`config.mk`:
```
export PLATFORM = ihp-sg13g2
export DESIGN_NAME = spi_tx_serializer
export DESIGN_NICKNAME = d
export VERILOG_FILES = /design/src/rtl/spi_tx_serializer_pkg.sv /design/src/rtl/spi_tx_serializer_tx_bit_timer.sv /design/src/rtl/spi_tx_serializer.sv
export SDC_FILE = /design/constraint.sdc
export NUM_CORES = 1
export LEC_CHECK = 0
export BUFFER_PORTS_ARGS = -buffer_cell sg13g2_buf_2
export CAP_MARGIN = 0
export CORE_MARGIN = 30
export CORE_UTILIZATION = 40
export CTS_CLUSTER_SIZE = 7
export DETAILED_ROUTE_END_ITERATION = 12
export SYNTH_ARGS = -nofsm -noshare
export SYNTH_HDL_FRONTEND = slang
export SYNTH_SLANG_ARGS = --single-unit
export TNS_END_PERCENT = 5
```
`constraint.sdc`:
```
create_clock -name clk -period 1.3 [get_ports clk]
set_clock_uncertainty 0.15 [all_clocks]
set_input_delay 0.13 -clock clk [delete_from_list [all_inputs] [get_ports clk]]
set_output_delay 0.13 -clock clk [all_outputs]
set_load 0.02 [all_outputs]
```
`src/rtl/spi_tx_serializer_pkg.sv`:
```
// Shared state encoding, widths and output bundle for the SPI transmit serializer.
package spi_tx_serializer_pkg;

   localparam int unsigned WORD_W    = 16;
   localparam int unsigned LEN_W     = 8;
   localparam int unsigned BIT_CNT_W = $clog2(WORD_W);

   typedef enum logic [1:0] {
      IDLE,
      FETCH,
      SHIFT,
      STOP
   } tx_state_t;

   // Line-side outputs, all registered together from the FSM's next-value logic.
   typedef struct packed {
      logic rd_req;
      logic tx_clk;
      logic tx_data;
      logic tx_load;
      logic tx_stop;
      logic busy;
      logic underrun;
   } tx_out_t;

   // Bit-timer counter width; a divide of 1 still needs one counter bit.
   function automatic int unsigned timer_width(input int unsigned div);
      return (div > 1) ? $clog2(div) : 1;
   endfunction

endpackage

```
`src/rtl/spi_tx_serializer_tx_bit_timer.sv`:
```
// Half-period timer for TX_CLK: ticks every CLK_DIV cycles and tracks the clock level.
module spi_tx_serializer_tx_bit_timer
   import spi_tx_serializer_pkg::*;
#(
   parameter int unsigned CLK_DIV = 4
) (
   input  logic clk,
   input  logic rst_n,
   input  logic run,
   output logic half_tick,
   output logic phase
);

   localparam int unsigned      CNT_W    = timer_width(CLK_DIV);
   localparam logic [CNT_W-1:0] CNT_LAST = CNT_W'(CLK_DIV - 1);

   logic [CNT_W-1:0] cnt;

   assign half_tick = run && (cnt == CNT_LAST);

   // Held cleared outside SHIFT/STOP so every bit and the stop frame start on a low half.
   always_ff @(posedge clk or negedge rst_n) begin
      if (!rst_n) begin
         cnt   <= '0;
         phase <= 1'b0;
      end else if (!run) begin
         cnt   <= '0;
         phase <= 1'b0;
      end else if (cnt == CNT_LAST) begin
         cnt   <= '0;
         phase <= ~phase;
      end else begin
         cnt <= cnt + CNT_W'(1);
      end
   end

endmodule

```
`src/rtl/spi_tx_serializer.sv`:
```
// Drains 16-bit-word messages from a show-ahead FIFO and emits them MSB-first
// on TX_CLK/TX_DATA with a per-word load strobe and an end-of-message stop frame.
module spi_tx_serializer
   import spi_tx_serializer_pkg::*;
#(
   parameter int unsigned CLK_DIV = 4
) (
   input  logic              clk,
   input  logic              rst_n,
   input  logic              msg_ready,
   input  logic [LEN_W-1:0]  msg_len,
   input  logic [WORD_W-1:0] fifo_q,
   input  logic              fifo_empty,
   output logic              rd_req,
   output logic              tx_clk,
   output logic              tx_data,
   output logic              tx_load,
   output logic              tx_stop,
   output logic              busy,
   output logic              underrun
);

   tx_state_t            state, state_next;
   logic [LEN_W-1:0]     words_left, words_next;
   logic [BIT_CNT_W-1:0] bit_cnt, bit_cnt_next;
   logic [WORD_W-1:0]    shreg, shreg_next;
   tx_out_t              out_q, out_next;

   logic timer_run;
   logic half_tick;
   logic phase;

   assign timer_run = (state == SHIFT) || (state == STOP);

   spi_tx_serializer_tx_bit_timer #(
      .CLK_DIV (CLK_DIV)
   ) tx_bit_timer (
      .clk       (clk),
      .rst_n     (rst_n),
      .run       (timer_run),
      .half_tick (half_tick),
      .phase     (phase)
   );

   // Next-state and next-output logic; outputs reflect the state being entered.
   always_comb begin
      state_next        = state;
      words_next        = words_left;
      bit_cnt_next      = bit_cnt;
      shreg_next        = shreg;
      out_next          = out_q;
      out_next.rd_req   = 1'b0;
      out_next.underrun = 1'b0;

      case (state)
         IDLE: begin
            if (msg_ready && (msg_len != '0)) begin
               words_next    = msg_len;
               out_next.busy = 1'b1;
               state_next    = FETCH;
            end
         end

         FETCH: begin
            if (!fifo_empty) begin
               out_next.rd_req  = 1'b1;
               shreg_next       = fifo_q;
               bit_cnt_next     = BIT_CNT_W'(WORD_W - 1);
               out_next.tx_data = fifo_q[WORD_W-1];
               out_next.tx_load = 1'b0;
               state_next       = SHIFT;
            end else begin
               out_next.underrun = 1'b1;
               out_next.tx_data  = 1'b0;
               out_next.tx_stop  = 1'b1;
               state_next        = STOP;
            end
         end

         SHIFT: begin
            if (half_tick) begin
               if (!phase) begin
                  out_next.tx_clk = 1'b1;
               end else begin
                  out_next.tx_clk = 1'b0;
                  if (bit_cnt != '0) begin
                     bit_cnt_next     = bit_cnt - BIT_CNT_W'(1);
                     shreg_next       = shreg << 1;
                     out_next.tx_data = shreg[WORD_W-2];
                     out_next.tx_load = (bit_cnt == BIT_CNT_W'(1));
                  end else begin
                     out_next.tx_load = 1'b0;
                     words_next       = words_left - LEN_W'(1);
                     if (words_left != LEN_W'(1)) begin
                        state_next = FETCH;
                     end else begin
                        out_next.tx_data = 1'b0;
                        out_next.tx_stop = 1'b1;
                        state_next       = STOP;
                     end
                  end
               end
            end
         end

         STOP: begin
            // Stop frame lasts one full bit period with TX_CLK held low.
            if (half_tick && phase) begin
               out_next.tx_stop = 1'b0;
               out_next.busy    = 1'b0;
               state_next       = IDLE;
            end
         end

         default: begin
            state_next = IDLE;
         end
      endcase
   end

   always_ff @(posedge clk or negedge rst_n) begin
      if (!rst_n) begin
         state <= IDLE;
      end else begin
         state <= state_next;
      end
   end

   always_ff @(posedge clk or negedge rst_n) begin
      if (!rst_n) begin
         words_left <= '0;
         bit_cnt    <= '0;
         shreg      <= '0;
         out_q      <= '0;
      end else begin
         words_left <= words_next;
         bit_cnt    <= bit_cnt_next;
         shreg      <= shreg_next;
         out_q      <= out_next;
      end
   end

   assign rd_req   = out_q.rd_req;
   assign tx_clk   = out_q.tx_clk;
   assign tx_data  = out_q.tx_data;
   assign tx_load  = out_q.tx_load;
   assign tx_stop  = out_q.tx_stop;
   assign busy     = out_q.busy;
   assign underrun = out_q.underrun;

endmodule

```
==> impl_summary.txt, run 1 <==
----------------------------------------------------
[Cells and area]
  Top library cells by usage in the layout, fill and taps aside ... dfrbpq_1, buf_2, buf_1, mux2_1, o21ai_1
  Area Growth Syn to Fin ... 22.3%
  Post-route cell area ... 4440 um2
  Antenna Cells ... 0
  Nets@finish ... 304
  Post-Route Utilization ... 49.7%
  Most frequent standard cell in the layout excluding fill and tap cells ... dfrbpq_1
  Share of final-layout standard cells stronger than drive strength 1 ... 21.8%

[Clock tree]
  Inserted Clock Buffers ... 9
  Clk sinks ... 39
  Latest clock arrival within the worst-skew pair ... 0.23 ns
  Clock root buffer master ... buf_4
  Number of buffers between clock root and the deepest sink ... 2
  Clock tree from TritonCTS ... done
  Number of H-tree branching levels ... 3
  Post-CTS repair timing setup buffer count ... 0
  Clock slew at the register clock pins of the worst setup and hold paths ... 0.04 ns

[Worst hold path]
  Min-Delay Path Class ... primary input to register

[Timing]
  Setup TNS ... 0 ns
  Worst slew margin relative to its limit ... 89.7%
  Count of endpoints failing hold in the final timing report ... 0
  Fin crit share ... 97.0%
  Maximum clock rate ... 793 MHz
  Final slew viol count ... 0
  Minimum clock period after layout ... 1.26 ns
  Transition time of the tightest slew-check pin ... 0.259 ns
  Max-fanout violation count ... 0
  Setup repair after global routing missed its margin ... true
  Endpoints failing setup ... 0

[Drt]
  Number of violations reported at the end of detailed-routing iteration 0 ... 94
  Routed WL ... 7060 um
  Via/cell ratio ... 5.99
  Remaining design rule violation count ... 0
  Detail-routed net length per standard cell ... 25.7 um
  Vias after detailed routing ... 1646
  Detail Route Antenna Nets ... 0
  Drt first pass iters ... 4

[Global route]
  Initial antenna violation count ... 0
  Wire length of the first global-routing pass ... 11100 um
  Remaining global-route overflow ... 0
  GRT Overall Usage ... 4.17%
  Via count of the first global-routing pass ... 1746
  Pin count of the biggest net entering global routing ... 9

[Die]
  Die span in x ... 155 um
  Number of rows created at floorplan ... 25
  Initial Util ... 40.6%
  Die footprint ... 24100 um2
  Die Height ... 155 um
  Core area ... 8940 um2
  Well-tap cell count ... 0
  I/O pin total ... 35

[Yosys]
  Part of the Yosys area used for sequential elements ... 52.7%
  Post-Syn Area per Cell ... 18.9 um2
  Net count of the mapped netlist ... 220
  Gate count after technology mapping ... 192
  Warning count from the yosys run ... 1
  Post-Syn Area ... 3630 um2
  Number of synthesized register bits ... 39
  Yosys cell types ... 30

[Worst setup path]
  Slowest cell on the critical path ... dlygate4sd3_1
  Maximum cell stage delay along the critical path ... 0.36 ns
  Kind of start point of the critical path ... primary input
  Kind of capture point of the worst setup path ... register
  Required time worst endpoint ... 1.26 ns
  Arrival time reported for the critical path endpoint ... 1.22 ns
  Critical-path maximum fanout ... 6
  Setup Crit Path Kind ... primary input to register
  Cell chain of the critical path ... dlygate4sd3_1 -> buf_2 -> inv_1 -> a22oi_1 -> nor2_2 -> buf_4 -> mux2_1

[Pwr]
  Static leakage ... 0.306 uW
  Max VDD drop ... 7330 uV
  Cell Pwr Density ... 1030 nW/um2

[Place]
  RePlAce Congestion ... 0.522
  Instance area at placement ... 4120 um2
  IO buf count ... 34
  Post-DP HPWL ... 5560 um

[Run]
  Max-Cap Viols ... 0

[Outcome]
  Result of the run ... finished, final reports clean

----------------------------------------------------
==> worst paths after layout <==
check                           start  slack (ns)  cells after the start            end
max reg2reg                bit_cnt[0]        0.05                      6  words_left[6]
min in group asynchronous       rst_n        0.34                      2           busy
max                        fifo_empty        0.04                      7     bit_cnt[0]
max in group asynchronous       rst_n        0.28                      4     bit_cnt[3]
min reg2reg                  shreg[1]        0.15                      2       shreg[1]
min                        msg_len[6]        0.01                      3  words_left[6]
==> registers in the layout (all words and copies together), names as in the netlist <==
name and flops:
words_left 8, tx_stop 1, tx_data 1, tx_load 1, tx_bit_timer.cnt 2, tx_clk 1, shreg 15, underrun 1
rd_req 1, tx_bit_timer.phase 1, state 2, bit_cnt 4, busy 1
==> layer usage <==
metal   wire length [um]  track usage (%)  share of wire [%]
Metal2              3560             9.72                 50
Metal3              3430             7.21                 49
Metal4                54                0               0.76
Metal5                 7                0              0.099
==> repair_timing <==
item                                   in CTS  in global routing
pin swaps                                   0                  4
hold buffers                                9                  0
gates resized for setup                     1                  7
endpoints found under the hold margin      10                  0
setup endpoints to repair                   1                 19
==> synth_stat cells, drive strengths merged <==
| cell | number | share of area, % |
|---|---|---|
| nand2b | 4 | 1.0 |
| dfrbpq | 39 | 53 |
| nor4 | 6 | 2.4 |
| a22oi | 7 | 2.1 |
| o21ai | 21 | 5.3 |
| or2 | 1 | 0.25 |
| xor2 | 1 | 0.40 |
| xnor2 | 2 | 0.80 |
| and3 | 1 | 0.35 |
| nand2 | 13 | 2.6 |
| nor2 | 13 | 2.7 |
| nand3 | 6 | 1.5 |
| inv | 8 | 1.2 |
| buf | 9 | 4.0 |
| nand3b | 2 | 0.70 |
| nor2b | 3 | 0.75 |
| a21o | 3 | 1.1 |
| and2 | 3 | 0.80 |
| mux2 | 27 | 14 |
| and4 | 1 | 0.40 |
| a21oi | 14 | 3.5 |
| nor3 | 7 | 1.8 |
| or4 | 1 | 0.40 |
==> worst max-delay path: cells and delay by family <==
family / cells / cell delay (ns)
simple gates: 1 / 0.15
compound gates: 1 / 0.10
mux: 1 / 0.17
buf+inv: 4 / 0.67
==> cell type report <==
class | instances | area [um2]
clock buffers | 9 | 131
clock inverters | 1 | 5.44
fillers | 522 | 4500
repair buffers | 82 | 791
flip-flops and latches | 39 | 1910
multi-input cells | 136 | 1550
inverters | 8 | 43.5
==> through the flow <==
stage / setup slack, ns / instances / total power [uW] / hold WS (ns)
floorplan: 0.110 / 192 / 3600 / 0.0607
global placement: -0.0407 / 256 / 4010 / 0.132
detailed placement: -0.0157 / 256 / 4030 / 0.139
CTS: 0.0169 / 275 / 4590 / 0.0104
global route: -0.0426 / 275 / 4850 / 0.0202
finish: 0.0395 / 275 / 4590 / 0.0149
==> cell families after synthesis <==
family	share of synthesized area [%]
AND/OR/NAND/NOR	15.6
AO/OA/AOI/OAI	11.9
flip-flops	52.7
multiplexers	13.5
buffers and inverters	5.15
XOR/XNOR	1.20
==> power breakdown <==
group | switching, uW | internal [uW] | total (uW)
Sequential | 202 | 2340 | 2540
Combinational | 738 | 790 | 1530
Clock | 265 | 256 | 521
Power figures use the tool's default switching activity.
==> run 2, diff against run 1 <==
--- a/config.mk
+++ b/config.mk
@@ -5,6 +5,7 @@
 export SDC_FILE = /design/constraint.sdc
 export NUM_CORES = 1
 export LEC_CHECK = 0
+export ABC_AREA = 1
 export BUFFER_PORTS_ARGS = -buffer_cell sg13g2_buf_2
 export CAP_MARGIN = 0
 export CORE_MARGIN = 30
==> impl_summary.txt, run 2 <==
----------------------------------------------------
[Place]
  Setup slack at placement ... 0.00524 ns
  RePlAce Congestion ... 0.494
  Post-DP HPWL ... 5650 um
  Placed cell count ... 318
  IO buf count ... 34

[Timing]
  Setup repair after global routing missed its margin ... true
  Worst slew margin relative to its limit ... 92.0%
  Worst hold slack across all endpoints ... 0.0173 ns
  Count of endpoints failing hold in the final timing report ... 0
  Transition time of the tightest slew-check pin ... 0.200 ns
  Worst setup slack after layout ... 0.0913 ns
  Endpoints failing setup ... 0
  Max-fanout violation count ... 0
  Fin crit share ... 93.0%
  Final slew viol count ... 0
  Minimum clock period after layout ... 1.21 ns
  Maximum clock rate ... 827 MHz

[Worst setup path]
  Kind of start point of the critical path ... register
  Worst reg2reg setup slack ... 0.09 ns
  Setup Crit Path Kind ... register to register
  R2r worst-path depth ... 9
  Kind of capture point of the worst setup path ... register
  Arrival time reported for the critical path endpoint ... 1.17 ns
  Required time worst endpoint ... 1.26 ns
  Critical-path maximum fanout ... 8
  Reg-to-Reg End ... shreg[0]
  Crit Reg-Reg Startpoint ... state[1]

[Outcome]
  Result of the run ... finished, final reports clean

[Cells and area]
  Most frequent standard cell in the layout excluding fill and tap cells ... nand2_1
  Area used by multi-input combinational logic ... 1670 um2
  Share of final-layout standard cells stronger than drive strength 1 ... 22.4%
  Top library cells by usage in the layout, fill and taps aside ... nand2_1, buf_2, o21ai_1, dfrbpq_1, nor2_1
  Number of flip-flops under the largest register name ... 15
  Footprint of the flip-flops and latches ... 1920 um2
  Antenna Cells ... 0
  Post-Route Utilization ... 49.4%
  Fill cell count ... 585
  Non-filler cells, final ... 348
  Area Growth Syn to Fin ... 22.2%
  Register name with the most flops ... shreg
  Nets@finish ... 377
  Registers with the most flip-flops ... shreg x15, words_left x8, bit_cnt x4

[Yosys]
  Fraction of synthesized area in multiplexers ... 0%
  Dominant combinational cell family by area after synthesis ... simple AND/OR/NAND/NOR gates
  Xor/xnor cell area share of the yosys netlist ... 1.12%
  Area leader, netlist ... dfrbpq_1
  Post-Syn Area ... 3890 um2
  Part of the Yosys area used for sequential elements ... 49.1%
  Ranking of synthesized cells by instance count ... nand2_1, o21ai_1, dfrbpq_1
  Post-synth top area share ... 49.1%
  Yosys cell types ... 23
  Post-Syn Area per Cell ... 14.8 um2
  Synth Flop Type ... dfrbpq_1
  Simple-gate area share of the yosys netlist ... 27.7%
  Net count of the mapped netlist ... 290
  Gate count after technology mapping ... 262
  Warning count from the yosys run ... 1
  Synth top area cells ... dfrbpq_1, nand2_1, o21ai_1, nor2_1, nand2b_1
  Compound-gate portion of the synthesized area ... 13.9%
  Number of synthesized register bits ... 39
  Most frequent cell after synthesis ... nand2_1

[Global route]
  Remaining global-route overflow ... 0
  Wire length of the first global-routing pass ... 11900 um
  Pin count of the biggest net entering global routing ... 9
  Via count of the first global-routing pass ... 2012
  GRT Overall Usage ... 4.12%
  Initial antenna violation count ... 0

[Worst hold path]
  Hold Path Depth ... 5
  Endpoint with the worst hold slack ... words_left[5]
  Start point of the worst min-delay path ... msg_len[5]
  Min-Delay Path Class ... primary input to register

[Drt]
  Remaining design rule violation count ... 0
  Vias after detailed routing ... 1870
  Detail Route Antenna Nets ... 0
  Number of violations reported at the end of detailed-routing iteration 0 ... 91
  Routed WL ... 7340 um
  Drt first pass iters ... 4
  Detail-routed net length per standard cell ... 21.1 um
  Via/cell ratio ... 5.37

[Die]
  Core area ... 9620 um2
  Die Height ... 159 um
  Initial Util ... 40.4%
  Well-tap cell count ... 0
  I/O pin total ... 35
  Die footprint ... 25200 um2
  Die span in x ... 159 um
  Number of rows created at floorplan ... 26

[Pwr]
  Max VDD drop ... 6860 uV
  Static leakage ... 0.331 uW
  Cell Pwr Density ... 1090 nW/um2

[Clock tree]
  Clock root buffer master ... buf_4
  Clock slew at the register clock pins of the worst setup and hold paths ... 0.05 ns
  Post-CTS repair timing setup buffer count ... 0
  Clock tree from TritonCTS ... done
  Inserted Clock Buffers ... 9
  Number of buffers between clock root and the deepest sink ... 2
  Number of H-tree branching levels ... 3
  Latest clock arrival within the worst-skew pair ... 0.23 ns
  Clk sinks ... 39

[Run]
  Max-Cap Viols ... 0

----------------------------------------------------
run 2: cell count changes in the layout (fill, tap and decap cells not counted), sizes merged, moves of 7 or more:
cell	before	now
dlygate4sd3	9	20
nor2	13	35
o21ai	21	43
inv	9	18
mux2	27	0
buf	82	75
nand2	13	62
nand2b	4	17
run 2: logic make-up (layout without fill, tap and decap cells):
group,count (synthesis),after routing
AOI/OAI and AO/OA,59,59
xor gates and xnor gates,3,3
and+or+nand+nor,134,134
buffers and inverters,27,113
DFF,39,39
run 2: repair_timing:
action / CTS / global route
endpoints found under the setup margin: 6 / 26
pin swaps: 0 / 0
hold endpoints to repair: 18 / 7
hold buffers: 17 / 3
resized for setup: 2 / 15
run 2: area by class of cell:
cell class | instances | share of cell area, %
clock buffers | 9 | 2.75
clock inverters | 1 | 0.115
inverters | 17 | 2.10
multi-input cells | 196 | 35.1
flip-flops and latches | 39 | 40.4
repair buffers | 86 | 19.5
run 2: metal layers:
metal / routed length [um] / up-vias / track usage, %
Metal1: - / 1058 / -
Metal2: 3890 / 797 / 9.41
Metal3: 3350 / 15 / 7.24
Metal4: 99 / 0 / 0.0702
Metal5: 0 / - / 0
run 2: worst max path at each step:
stage / startpoint / end / cells past startpoint
2_1_floorplan: state[1] / bit_cnt[1] / 8
3_3_place_gp: state[0] / shreg[4] / 10
3_5_place_dp: state[1] / shreg[14] / 8
4_1_cts: state[0] / shreg[4] / 10
5_1_grt: bit_cnt[0] / words_left[2] / 8
6_report: state[1] / shreg[0] / 9
run 2: power by group:
group / total [uW] / switching, uW / internal (uW)
registers: 2670 / 230 / 2440
logic: 2010 / 1130 / 879
clock network: 524 / 268 / 256
run 2: stage by stage:
stage          setup TNS [ns]  power (uW)  cell area (um2)
2_1_floorplan               0        4300             3890
3_3_place_gp                0        4540             4250
3_5_place_dp                0        4580             4250
4_1_cts                     0        5160             4660
5_1_grt               -0.0422        5590             4750
6_report                    0        5200             4750
run 2: worst max-delay path: stages (launching register included):
cell and delay (ns):
dfrbpq_2 0.22, inv_4 0.04, nor2_2 0.07, nand2_2 0.08, a21oi_2 0.09, nand3_1 0.11, buf_4 0.13, buf_2 0.10
nand2_1 0.05, nand2_1 0.05
==> run 3, diff against run 2 <==
--- a/config.mk
+++ b/config.mk
@@ -5,8 +5,7 @@
 export SDC_FILE = /design/constraint.sdc
 export NUM_CORES = 1
 export LEC_CHECK = 0
-export ABC_AREA = 1
-export BUFFER_PORTS_ARGS = -buffer_cell sg13g2_buf_2
+export BUFFER_PORTS_ARGS = -buffer_cell sg13g2_buf_4
 export CAP_MARGIN = 0
 export CORE_MARGIN = 30
 export CORE_UTILIZATION = 40
==> impl_summary.txt, run 3 (synthesized netlist as in run 1, its figures left out) <==
----------------------------------------------------
[Outcome]
  Result of the run ... finished, final reports clean

[Timing]
  Worst slew margin relative to its limit ... 89.1%
  Worst setup slack after layout ... 0.0604 ns
  Minimum clock period after layout ... 1.24 ns
  Fin crit share ... 95.4%
  Worst hold slack across all endpoints ... 0.0135 ns
  Setup repair after global routing missed its margin ... true
  Final slew viol count ... 0
  Max-fanout violation count ... 0
  Endpoints failing setup ... 0
  Count of endpoints failing hold in the final timing report ... 0
  Maximum clock rate ... 807 MHz
  Transition time of the tightest slew-check pin ... 0.274 ns

[Clock tree]
  Clock tree from TritonCTS ... done
  Number of H-tree branching levels ... 3
  Clock slew at the register clock pins of the worst setup and hold paths ... 0.04 ns
  Inserted Clock Buffers ... 9
  Clock root buffer master ... buf_4
  Clk sinks ... 39
  Latest clock arrival within the worst-skew pair ... 0.23 ns
  Number of buffers between clock root and the deepest sink ... 2

[Place]
  Placed cell count ... 254
  Instance area at placement ... 4300 um2
  IO buf count ... 34
  RePlAce Congestion ... 0.522
  Setup slack at placement ... -0.00987 ns
  Post-DP HPWL ... 5560 um

[Pwr]
  Cell Pwr Density ... 1000 nW/um2
  Comb pwr share ... 34.4%
  Net switching share of the total power ... 26.0%
  Static leakage ... 0.297 uW
  Internal power ... 3440 uW
  Power spent charging and discharging nets ... 1210 uW
  Clock share of power ... 11.2%
  Fraction of power consumed by sequential logic ... 54.4%
  Max VDD drop ... 8680 uV

[Cells and area]
  Number of flip-flops under the largest register name ... 15
  Area Growth Syn to Fin ... 27.9%
  Share of final-layout standard cells stronger than drive strength 1 ... 22.8%
  Non-filler cells, final ... 276
  Post-route cell area ... 4640 um2
  Post-Route Utilization ... 51.9%
  Most frequent standard cell in the layout excluding fill and tap cells ... buf_4
  Register name with the most flops ... shreg
  Antenna Cells ... 0
  Nets@finish ... 305
  Registers with the most flip-flops ... shreg x15, words_left x8, bit_cnt x4
  Top library cells by usage in the layout, fill and taps aside ... buf_4, dfrbpq_1, mux2_1, buf_1, o21ai_1

[Worst setup path]
  Critical-path maximum fanout ... 7
  Crit Reg-Reg Startpoint ... state[0]
  Arrival time reported for the critical path endpoint ... 1.19 ns
  Kind of start point of the critical path ... register
  Kind of capture point of the worst setup path ... register
  Setup Crit Path Kind ... register to register
  Required time worst endpoint ... 1.25 ns
  Critical path origin ... state[0]

[Global route]
  Pin count of the biggest net entering global routing ... 9
  GRT Overall Usage ... 4.15%
  Via count of the first global-routing pass ... 1758
  Remaining global-route overflow ... 0
  Initial antenna violation count ... 0
  Wire length of the first global-routing pass ... 11000 um

[Drt]
  Via/cell ratio ... 5.98
  Vias after detailed routing ... 1651
  Detail-routed net length per standard cell ... 26.0 um
  Remaining design rule violation count ... 0
  Detail Route Antenna Nets ... 0
  Drt first pass iters ... 4
  Routed WL ... 7160 um
  Number of violations reported at the end of detailed-routing iteration 0 ... 128

[Die]
  Well-tap cell count ... 0
  Initial Util ... 40.6%
  Die footprint ... 24100 um2
  Die Height ... 155 um
  I/O pin total ... 35
  Core area ... 8940 um2
  Die span in x ... 155 um
  Number of rows created at floorplan ... 25

[Run]
  Max-Cap Viols ... 0

[Worst hold path]
  Min-Delay Path Class ... primary input to register
  Start point of the worst min-delay path ... msg_len[4]

----------------------------------------------------
## run 3: changes by cell type in the layout (fill, tap and decap cells not counted), moves of 6 or more
cell	before	now
buf_1	15	26
nand2b_1	17	4
nor2_2	8	2
a22oi_1	1	7
nand2_1	59	13
inv_1	16	9
mux2_1	0	27
o21ai_1	43	21
buf_4	12	48
dlygate4sd3_1	20	10
nor2_1	27	11
nor2b_1	8	2
buf_2	47	7
## run 3: metal layers
layer	track usage, %	wire length (um)	up-vias
Metal1	-	-	884
Metal2	9.36	3590	745
Metal3	7.40	3480	22
Metal4	0	90	0
Metal5	0	0	-
## run 3: cell type report
type | instances | area, um2
fill | 521 | 4290
sequential | 39 | 1910
multi-input combinational | 136 | 1550
timing repair buffer | 83 | 1010
clock buffer | 9 | 131
inverter | 8 | 43.5
clock inverter | 1 | 5.44
## run 3: power groups by stage
| stage | Combinational (uW) | Clock (uW) | Sequential [uW] |
|---|---|---|---|
| finish | 1600 | 523 | 2530 |
| global route | 1760 | 584 | 2570 |
| CTS | 1580 | 541 | 2530 |
| detailed placement | 1540 | 0 | 2550 |
| global placement | 1510 | 0 | 2540 |
| floorplan | 1030 | 0 | 2570 |
## run 3: path summary, 6_finish.rpt
kind,endpoint,slack (ns),cells past startpoint
min in group asynchronous,words_left[0],0.32,2
max in group asynchronous,bit_cnt[0],0.29,4
hold reg to reg,words_left[5],0.15,2
hold / removal,words_left[4],0.01,4
setup / recovery,words_left[3],0.06,7
setup reg to reg,words_left[3],0.06,7
## run 3: what timing repair did
item / in CTS / in global routing
resized for setup: 0 / 6
hold buffers: 10 / 0
endpoints found under the hold margin: 12 / 0
endpoints found under the setup margin: 0 / 19
setup buffers: 0 / 2
## run 3: stage by stage
stage,total power (uW),TNS [ns]
2_1_floorplan,3600,0
3_3_place_gp,4050,-0.0149
3_5_place_dp,4090,-0.00987
4_1_cts,4650,0
5_1_grt,4910,-0.00445
6_report,4650,0
## run 3: critical path: stages (launching register included)
cell      delay (ns)
dfrbpq_1        0.20
buf_4           0.10
nand2b_1        0.09
a21o_1          0.13
o21ai_1         0.14
buf_2           0.15
o21ai_1         0.06
a22oi_1         0.08
